[config.mk]
export PLATFORM = asap7
export DESIGN_NAME = ifetch_unit
export DESIGN_NICKNAME = d
export VERILOG_FILES = /design/src/rtl/ifetch_unit.sv
export SDC_FILE = /design/constraint.sdc
export NUM_CORES = 1
export LEC_CHECK = 0
export BUFFER_PORTS_ARGS = -buffer_cell BUFx2_ASAP7_75t_R
export CORE_MARGIN = 1
export CORE_UTILIZATION = 50
export CORNER = BC
export DETAILED_ROUTE_END_ITERATION = 16
export PLACE_DENSITY = 0.72
export SYNTH_ARGS = -nofsm -noshare
export SYNTH_HDL_FRONTEND = slang
export SYNTH_SLANG_ARGS = --single-unit
[constraint.sdc]
# times in ps, capacitances in fF
create_clock -name clk -period 442 [get_ports clk]
set_input_delay 88.4 -clock clk [delete_from_list [all_inputs] [get_ports clk]]
set_output_delay 88.4 -clock clk [all_outputs]
set_load 3 [all_outputs]
[src/rtl/ifetch_unit.sv]
// Instruction fetch stage: owns the PC, issues word fetches with a credit limit of two,
// buffers in-order responses in a 2-entry FIFO and flushes wrong-path traffic on redirect.
module ifetch_unit #(
  parameter logic [31:0] RESET_PC = 32'h0000_0000
) (
  input  logic        clk,
  input  logic        rst_n,
  output logic        imem_req_valid,
  input  logic        imem_req_ready,
  output logic [31:0] imem_req_addr,
  input  logic        imem_resp_valid,
  input  logic [31:0] imem_resp_data,
  input  logic        redirect_valid,
  input  logic [31:0] redirect_pc,
  output logic        inst_valid,
  input  logic        inst_ready,
  output logic [31:0] inst,
  output logic [31:0] inst_pc
);

  // Handshakes: a transfer happens on a rising edge where valid & ready are both high;
  // valid never depends on ready, and a response cannot be back-pressured.
  typedef enum logic [1:0] {
    ST_IDLE  = 2'd0,
    ST_RUN   = 2'd1,
    ST_FLUSH = 2'd2
  } state_e;

  state_e      state_q;
  logic [31:0] pc_q;
  logic [1:0]  outstanding_q, outstanding_d;
  logic [1:0]  drop_cnt_q, drop_cnt_d;

  logic [31:0] aq_q [2];
  logic        aq_rd_q, aq_wr_q;

  logic [31:0] fifo_inst_q [2];
  logic [31:0] fifo_pc_q [2];
  logic        fifo_rd_q, fifo_wr_q;
  logic [1:0]  fifo_cnt_q, fifo_cnt_d;

  logic        accept, pop, resp_run;
  logic [2:0]  credit_used;
  logic        unused_redirect_lsbs;

  assign unused_redirect_lsbs = ^redirect_pc[1:0];

  always_comb begin
    inst_valid     = (fifo_cnt_q != 2'd0) && !redirect_valid;
    pop            = inst_valid && inst_ready;
    // A slot freed by this cycle's pop can be reused by this cycle's request.
    credit_used    = {1'b0, outstanding_q} + {1'b0, fifo_cnt_q} - {2'b00, pop};
    imem_req_valid = (state_q == ST_RUN) && !redirect_valid && (credit_used < 3'd2);
    imem_req_addr  = pc_q;
    accept         = imem_req_valid && imem_req_ready;
    resp_run       = imem_resp_valid && (state_q == ST_RUN) && !redirect_valid;
    inst           = fifo_inst_q[fifo_rd_q];
    inst_pc        = fifo_pc_q[fifo_rd_q];

    outstanding_d = outstanding_q;
    if (accept && !imem_resp_valid) begin
      outstanding_d = outstanding_q + 2'd1;
    end else if (!accept && imem_resp_valid && (outstanding_q != 2'd0)) begin
      outstanding_d = outstanding_q - 2'd1;
    end

    // A response landing in the redirect cycle is itself wrong-path and already gone.
    drop_cnt_d = outstanding_q;
    if (imem_resp_valid && (outstanding_q != 2'd0)) begin
      drop_cnt_d = outstanding_q - 2'd1;
    end

    fifo_cnt_d = fifo_cnt_q;
    if (resp_run && !pop) begin
      fifo_cnt_d = fifo_cnt_q + 2'd1;
    end else if (!resp_run && pop) begin
      fifo_cnt_d = fifo_cnt_q - 2'd1;
    end
  end

  always_ff @(posedge clk or negedge rst_n) begin
    if (!rst_n) begin
      state_q        <= ST_IDLE;
      pc_q           <= RESET_PC;
      outstanding_q  <= 2'd0;
      drop_cnt_q     <= 2'd0;
      aq_q[0]        <= 32'd0;
      aq_q[1]        <= 32'd0;
      aq_rd_q        <= 1'b0;
      aq_wr_q        <= 1'b0;
      fifo_inst_q[0] <= 32'd0;
      fifo_inst_q[1] <= 32'd0;
      fifo_pc_q[0]   <= 32'd0;
      fifo_pc_q[1]   <= 32'd0;
      fifo_rd_q      <= 1'b0;
      fifo_wr_q      <= 1'b0;
      fifo_cnt_q     <= 2'd0;
    end else begin
      outstanding_q <= outstanding_d;
      if (redirect_valid) begin
        pc_q       <= {redirect_pc[31:2], 2'b00};
        aq_rd_q    <= 1'b0;
        aq_wr_q    <= 1'b0;
        fifo_rd_q  <= 1'b0;
        fifo_wr_q  <= 1'b0;
        fifo_cnt_q <= 2'd0;
        drop_cnt_q <= drop_cnt_d;
        state_q    <= (drop_cnt_d != 2'd0) ? ST_FLUSH : ST_RUN;
      end else begin
        case (state_q)
          ST_IDLE: state_q <= ST_RUN;
          ST_RUN: begin
            if (accept) begin
              pc_q          <= pc_q + 32'd4;
              aq_q[aq_wr_q] <= pc_q;
              aq_wr_q       <= ~aq_wr_q;
            end
            if (resp_run) begin
              fifo_inst_q[fifo_wr_q] <= imem_resp_data;
              fifo_pc_q[fifo_wr_q]   <= aq_q[aq_rd_q];
              fifo_wr_q              <= ~fifo_wr_q;
              aq_rd_q                <= ~aq_rd_q;
            end
            if (pop) begin
              fifo_rd_q <= ~fifo_rd_q;
            end
            fifo_cnt_q <= fifo_cnt_d;
          end
          ST_FLUSH: begin
            if (imem_resp_valid && (drop_cnt_q != 2'd0)) begin
              drop_cnt_q <= drop_cnt_q - 2'd1;
              if (drop_cnt_q == 2'd1) begin
                state_q <= ST_RUN;
              end
            end
          end
          default: state_q <= ST_IDLE;
        endcase
      end
    end
  end

endmodule

* Yosys cells after proc, flatten, opt, wreduce, memory -nomap -nowiden
Index checks and enable logic that the tools add are counted.
Operators by class: add/subtract/negate cells 8, order comparisons 7, equal/unequal tests 6, muxes and demuxes 46, bitwise gates (word level) 9, reductions and logical operators 42
Operators by type and width (number):
- $mux W32 | 14
- $bwmux W64 | 3
- $demux W32 S1 | 2
- $add A32 B3 Y32 const B | 1
- $mux W2 | 14
- $reduce_bool A2 Y1 | 11
- $logic_and A1 B1 Y1 | 16
- $mux W1 | 12
- $reduce_and A2 Y1 | 5
- $reduce_and A3 Y1 | 3
- $ge A2 B2 Y1 const B | 4
- $not A1 Y2 | 4
- $ne A3 B3 Y1 const B | 2
- $pmux W2 S3 | 1
- $sub A2 B1 Y2 const B | 3
- $logic_not A1 Y1 | 5
- $not A1 Y1 | 5
- $add A2 B1 Y2 const B | 2
- $eq A2 B1 Y1 const B | 2
- $lt A2 B1 Y1 const B | 2
- $add A2 B2 Y3 | 1
- $lt A3 B2 Y1 const B | 1
- $reduce_bool A3 Y1 | 1
- $sub A3 B1 Y3 | 1
- 3 further kinds | 3
Word-level totals: bits in registers 236

* Depth between registers and ports, before layout
Gate-level depths: netlist of the first run.
word-level depth 12, depth in mapped cells 10

* Worst setup path after synthesis of the first run
Ideal clock, no wire load.
path type input port to output port, start input redirect_valid, end output imem_req_valid, data arrival time 198.3 ps, required time 353.6 ps, slack 155.3 ps, stages on the path 5, path through BUFx2 > OR4x1 > AO21x1 > BUFx6f > AND2x2
Between the ends: word-level cells in the longest chain between the ends 6
RTL lines:
- start: declaration | RTL line 13 | input logic redirect_valid,
- $logic_not A1 Y1 * | RTL line 49, 53
- $logic_and A1 B1 Y1 | RTL line 49 | inst_valid = (fifo_cnt_q != 2'd0) && !redirect_valid;
- $logic_and A1 B1 Y1 | RTL line 50 | pop = inst_valid && inst_ready;
- $sub A3 B1 Y3 | RTL line 52 | credit_used = {1'b0, outstanding_q} + {1'b0, fifo_cnt_q} - {2'b00, pop};
- $lt A3 B2 Y1 | RTL line 53 | imem_req_valid = (state_q == ST_RUN) && !redirect_valid && (credit_used < 3'd2);
- $logic_and A1 B1 Y1 * | RTL line 53
- end: declaration | RTL line 8 | output logic imem_req_valid,
Mark *: on every way between the ends. The rest lies on a longest branch, timed or not.

* Worst setup path after layout of the first run
start register fifo_rd_q, end output inst[24]
Between the ends: word-level cells in the longest chain between the ends 4
RTL lines:
- start: declaration | RTL line 39 | logic fifo_rd_q, fifo_wr_q;
- start signal: assignment | RTL line 125 | fifo_rd_q <= ~fifo_rd_q;
- $not A1 Y2 (implied by the code) | RTL line 57 | inst = fifo_inst_q[fifo_rd_q];
- $mux W32 (implied by the code) (3 in a row) | RTL line 57
- end: declaration | RTL line 17 | output logic [31:0] inst,
Every way passes these cells. The select of a mux whose other input is x is not followed.

==> reports/qor.csv, run 1 <==
metric,value,unit
"area leader, netlist",DFFASRHQNx1,
CTS buffer count,26,
first-pass GRT wire length,5100,um
IO Pins,168,
Finished Cell Area,197,sq um
r2r worst-path depth,7,
unrepaired setup endpoints after global routing,no,
hold_ws,21.3,ps
All-Layer GR Usage,9.18,%
GRT Max-Usage Layer,M2,
max cap viols,0,
Max H-tree Level,1,
# Post-CTS Setup Buffers,0,
vias per inst,6.63,
CP max FO,88,
Clock Pin Slew Worst Setup and Hold Paths,12,ps
ys flop type,DFFASRHQNx1,
Pins Over Slew Limit,0,
outcome,"complete, no violations",
maximum VDD drop,4270,uV
Reg-to-Reg End,aq_q[58]$_DFFE_PN0P_,
IO Port Bufs,161,
latest clock arrival within the worst-skew pair,72,ps
Mapped Area,169,sq um
Routed Wire Length,3160,um
endpoints failing setup,0,
CTS Sinks,226,
M2 track demand over resource,24.4,%
Hold Path Class,input port to async pin,
n_diodes,0,
post-synthesis async set-or-reset flop share,100,%
count of state elements after synthesis,226,
CTS tree,done,
period utilization,80.7,%
critical path class,flip-flop to primary output,
share of layout cells above drive strength 1,27.0,%
top-area cell type share of the netlist area,50.8,%
synth-to-layout area growth,16.8,%
Die Width,20.4,um
Syn Area/Cell,0.141,sq um
register area share after synthesis,50.8,%
Pwr per Cell Area,19000,nW/um^2
M4 GRT Util,2.82,%
Vias,11300,
setup TNS,0,ps
num rows,67,
Die H,20.4,um
R2R Setup Slk,164,ps
post-synth cell types,36,
ranking of synthesized cells by area,"DFFASRHQNx1, OA21x2, AO21x1, NAND2x1, NOR2x1",
Synth Instances,1196,
drt wl/cell,1.86,um
clock tree buffer depth,3,
DR iter-0 viols,339,
Power Total,3.76,mW
Final Hold Vio Count,0,
Slew headroom,49.4,%
DR DRC count,0,
slew of the pin with the lowest slew margin,162,ps
M3 global-route usage,16.6,%
Final Skew,5.13,ps
die area,415,sq um
Congestion Overflow GR,0,
crit path launch type,flip-flop,
Routed Antenna Nets,0,
Final min period,356,ps
pin count of the biggest net entering global routing,89,
fin nets,1619,
post-CTS resize count,0,
Max Clk Rate,2810,MHz
Post-DP HPWL,2190,um
Syn. warnings,1,
DRT Pass-1 Iters,3,
root buffer cell,BUFx4,
starting density of the core,51.0,%
Placer Congestion,0.537,
vias in the first global route,10100,
Critical Path RT,354,ps
total core area,331,sq um
Crit. End Element,primary output,
area post-placement,190,sq um
Leakage,90.9,nW
most frequent cells in the layout,"DFFASRHQNx1, TIEHIx1, AO21x1",
critical path arrival,268,ps
CTS Hold Buffers Added,0,
worst r2r src,fifo_cnt_q[0]$_DFFE_PN0P_,
## cell type report
cell class                 count  area (sq um)
timing repair buffer         178          13.8
inverter                     143          6.25
sequential                   226          85.7
tie                          230          10.1
clock buffer                  44          6.77
tap                          134          3.91
fill                        1900           134
multi-input combinational    744          70.7
## kinds of logic (layout without fill, tap and decap cells)
| kind of cell | after synthesis | in the layout | share of synthesized area [%] |
|---|---|---|---|
| compound gates | 364 | 364 | 21.1 |
| simple gates | 370 | 370 | 19.7 |
| flops | 226 | 226 | 50.8 |
| xor+xnor | 10 | 10 | 0.959 |
| other cells | 2 | 230 | 0.0518 |
| buf+inv | 224 | 365 | 7.40 |
## registers in the layout, summed over array words and instances, names as in the netlist
signal / flops
fifo_inst_q: 64
aq_q: 60
fifo_pc_q: 60
imem_req_addr: 30
drop_cnt_q: 2
fifo_cnt_q: 2
outstanding_q: 2
state_q: 2
aq_rd_q: 1
aq_wr_q: 1
fifo_rd_q: 1
fifo_wr_q: 1
## worst max-delay path: stages (launching register included)
cell and delay [ps]:
DFFASRHQNx1 57, BUFx6f 35, NAND2x1 29, OA21x2 19
BUFx2 17
## worst max-delay path by stage
stage                                         start                           to  slack [ps]  cells past startpoint
after global placement               redirect_valid  fifo_inst_q[19]$_DFFE_PN0P_         117                      7
after CTS                 fifo_cnt_q[0]$_DFFE_PN0P_               imem_req_valid          91                      5
after global routing          fifo_rd_q$_DFFE_PN0P_                     inst[25]          79                      4
after floorplan                      redirect_valid               imem_req_valid         155                      5
final                         fifo_rd_q$_DFFE_PN0P_                     inst[24]          86                      4
after detailed placement             redirect_valid  fifo_inst_q[15]$_DFFE_PN0P_         115                      7
## where the power goes
| part | internal, mW | total, mW | switching [mW] | leakage (nW) |
|---|---|---|---|---|
| Clock | 0.382 | 0.646 | 0.264 | 5.71 |
| Combinational | 0.831 | 1.57 | 0.741 | 58.7 |
| Sequential | 1.26 | 1.54 | 0.278 | 26.4 |
## through the flow
step | setup slack (ps) | std cells | utilization, %
6_report | 85.5 | 1699 | 59.5
5_1_grt | 79.4 | 1699 | 59.5
4_1_cts | 90.9 | 1699 | 59.5
3_5_place_dp | 115 | 1655 | 57.5
3_3_place_gp | 117 | 1655 | 57.5
2_1_floorplan | 155 | 1424 | -
## metal layers
layer	up-vias	wire length (um)
M6	0	0
M1	4337	-
M4	95	404
M7	-	0
M3	691	1390
M2	6149	1290
M5	0	80
## cell usage after synthesis, types with 3 or more instances
cell	number
DFFASRHQNx1	226
AO21x1	169
NAND2x1	159
OA21x2	156
INVx1	143
NOR2x1	134
BUFx2	70
AND2x2	16
AO32x1	13
OR3x1	12
OAI21x1	10
AND3x1	9
XNOR2x2	9
BUFx3	8
OR4x1	8
OR2x2	6
OR3x2	6
AND4x1	5
OR5x1	5
AO221x1	4
AOI21x1	4
AOI211x1	3
BUFx6f	3
NOR3x1	3
Power figures use the tool's default switching activity.
==> run 2: changes to the inputs <==
==> constraint.sdc (replaced) <==
# times in ps, capacitances in fF
create_clock -name clk -period 330 [get_ports clk]
set_input_delay 66 -clock clk [delete_from_list [all_inputs] [get_ports clk]]
set_output_delay 66 -clock clk [all_outputs]
set_load 3 [all_outputs]
==> run 2 against run 1 <==
Sequential share of layout area is 0.43 points lower. Clock skew is 0.85 ps higher. Largest power group unchanged. Final area is 1.0% higher. Count of clock-buffer cells in the layout is 1 lower. Worst setup slack worse by 71 ps. Clock power is 33% higher. Non-clock buffer count is 19 higher. Worst hold slack worse by 18 ps. Die area stayed put. Power is 34% higher. Sequential power is 34% higher. Utilization is 0.60 points higher.
==> reports/qor.csv, run 2 (synthesis gave the netlist of run 1 again) <==
metric,value,unit,change
share of layout cells above drive strength 1,27.9,%,+0.89 points
Register Area,85.7,sq um,unchanged
Hold Path Class,input port to flip-flop,,
largest registers,"fifo_inst_q (64), aq_q (60), fifo_pc_q (60)",,
M4 GRT Util,2.55,%,-0.27 points
All-Layer GR Usage,9.09,%,-0.088 points
slew of the pin with the lowest slew margin,130,ps,-32.3 ps
Crit. End Element,primary output,,
CTS buffer count,26,,unchanged
CTS tree,done,,
DRT Pass-1 Iters,4,,+1
vias in the first global route,10300,,+2.1%
Routed Wire Length,3150,um,-0.47%
Critical Path RT,264,ps,-90 ps
critical path arrival,250,ps,-18 ps
Max Clk Rate,3170,MHz,
multi-input logic area,70.7,sq um,about the same
vias per inst,6.65,,+0.26%
Pins Over Slew Limit,0,,unchanged
M2 track demand over resource,23.8,%,-0.62 points
Pwr per Cell Area,25300,nW/um^2,+33%
Max H-tree Level,1,,unchanged
clock tree buffer depth,3,,unchanged
outcome,"complete, no violations",,
Final min period,316,ps,
critical path class,flip-flop to primary output,,
max cap viols,0,,unchanged
Die H,20.4,um,unchanged
r2r worst-path depth,7,,unchanged
fin nets,1638,,+1.2%
Power Total,5.04,mW,+34%
root buffer cell,BUFx4,,
synth-to-layout area growth,18.0,%,
Hold Path Stages,3,,
Final Hold Vio Count,0,,unchanged
starting density of the core,51.0,%,unchanged
setup TNS,0,ps,unchanged
M3 global-route usage,16.9,%,+0.30 points
latest clock arrival within the worst-skew pair,73,ps,about the same
crit path launch type,flip-flop,,
maximum VDD drop,5180,uV,+21%
Leakage,93.8,nW,+3.2%
CTS Sinks,226,,unchanged
M2 wire length,1270,um,-1.2%
Placer Congestion,0.543,,+1.2%
Routed Antenna Nets,0,,unchanged
max reg flops,64,,unchanged
largest register by flop count,fifo_inst_q,,
IO Pins,168,,unchanged
Vias,11400,,+1.3%
Fill cells,1833,,-3.5%
hold_ws,3.66,ps,-17.6 ps
DR DRC count,0,,unchanged
DR iter-0 viols,352,,+3.8%
pin count of the biggest net entering global routing,58,,-35%
Slew headroom,59.5,%,+10 points
endpoints failing setup,0,,unchanged
Die Width,20.4,um,unchanged
unrepaired setup endpoints after global routing,no,,
die area,415,sq um,unchanged
Clock Pin Slew Worst Setup and Hold Paths,12,ps,about the same
n_diodes,0,,unchanged
IO Port Bufs,161,,unchanged
most frequent cells in the layout,"DFFASRHQNx1, TIEHIx1, AO21x1, BUFx2, NAND2x1",,
total core area,331,sq um,unchanged
Congestion Overflow GR,0,,unchanged
CP max FO,57,,-35%
period utilization,95.7,%,
CTS Hold Buffers Added,0,,unchanged
first-pass GRT wire length,5060,um,-0.63%
num rows,67,,unchanged
M3 WL,1410,um,+1.8%
Post-DP HPWL,2250,um,+3.0%
wire length on M4,378,um,-6.4%
GRT Max-Usage Layer,M2,,
Final Skew,5.98,ps,+0.850 ps
drt wl/cell,1.83,um,-1.5%
run 2: per-layer routing:
layer / up-vias / share of wire, %
M7: - / 0
M6: 0 / 0
M5: 0 / 2.6
M4: 101 / 12
M3: 656 / 45
M2: 6290 / 40
M1: 4374 / -
run 2: report_power, final:
group / total (mW) / switching [mW] / leakage, nW / internal, mW
sequential: 2.06 / 0.378 / 26.4 / 1.69
clock: 0.857 / 0.348 / 5.68 / 0.509
combinational: 2.12 / 0.991 / 61.7 / 1.13
run 2: stage by stage:
step / setup slack (ps) / std cells / area [sq um] / util, %
global placement: 35.7 / 1666 / 192 / 57.9
detailed placement: 34.3 / 1666 / 192 / 57.9
finish: 14.1 / 1717 / 199 / 60.1
CTS: 0.933 / 1709 / 198 / 59.9
global route: 12.3 / 1717 / 199 / 60.1
floorplan: 79.5 / 1424 / 179 / -
run 2: critical path: stages, from the launching register on:
cell         delay, ps
DFFASRHQNx1         39
BUFx3               19
BUFx6f              22
NAND2x1             22
OA21x2              19
BUFx2               17
run 2: final timing paths:
kind	slack, ps	to	from
worst max register to register	55	aq_q[35]$_DFFE_PN0P_	fifo_cnt_q[1]$_DFFE_PN0P_
min in group asynchronous	5	fifo_inst_q[29]$_DFFE_PN0P_	rst_n
worst min-delay path	4	imem_req_addr[9]$_DFFE_PN0P_	redirect_pc[9]
worst max-delay path	14	inst[0]	fifo_rd_q$_DFFE_PN0P_
max in group asynchronous	227	fifo_inst_q[30]$_DFFE_PN0P_	rst_n
worst min register to register	49	aq_q[57]$_DFFE_PN0P_	aq_q[57]$_DFFE_PN0P_
run 2: final cells by class:
| type | instances | area share (%) |
|---|---|---|
| tie cells | 230 | 5.05 |
| well taps | 134 | 1.96 |
| inverters | 143 | 3.14 |
| flip-flops and latches | 226 | 43.0 |
| clock buffers | 43 | 3.35 |
| multi-input cells | 744 | 35.5 |
| repair buffers | 197 | 7.99 |
run 2: timing repair:
item / in CTS / in global routing
hold endpoints to repair: 0 / 0
setup buffers: 0 / 8
setup endpoints to repair: 0 / 14
resized for setup: 0 / 1
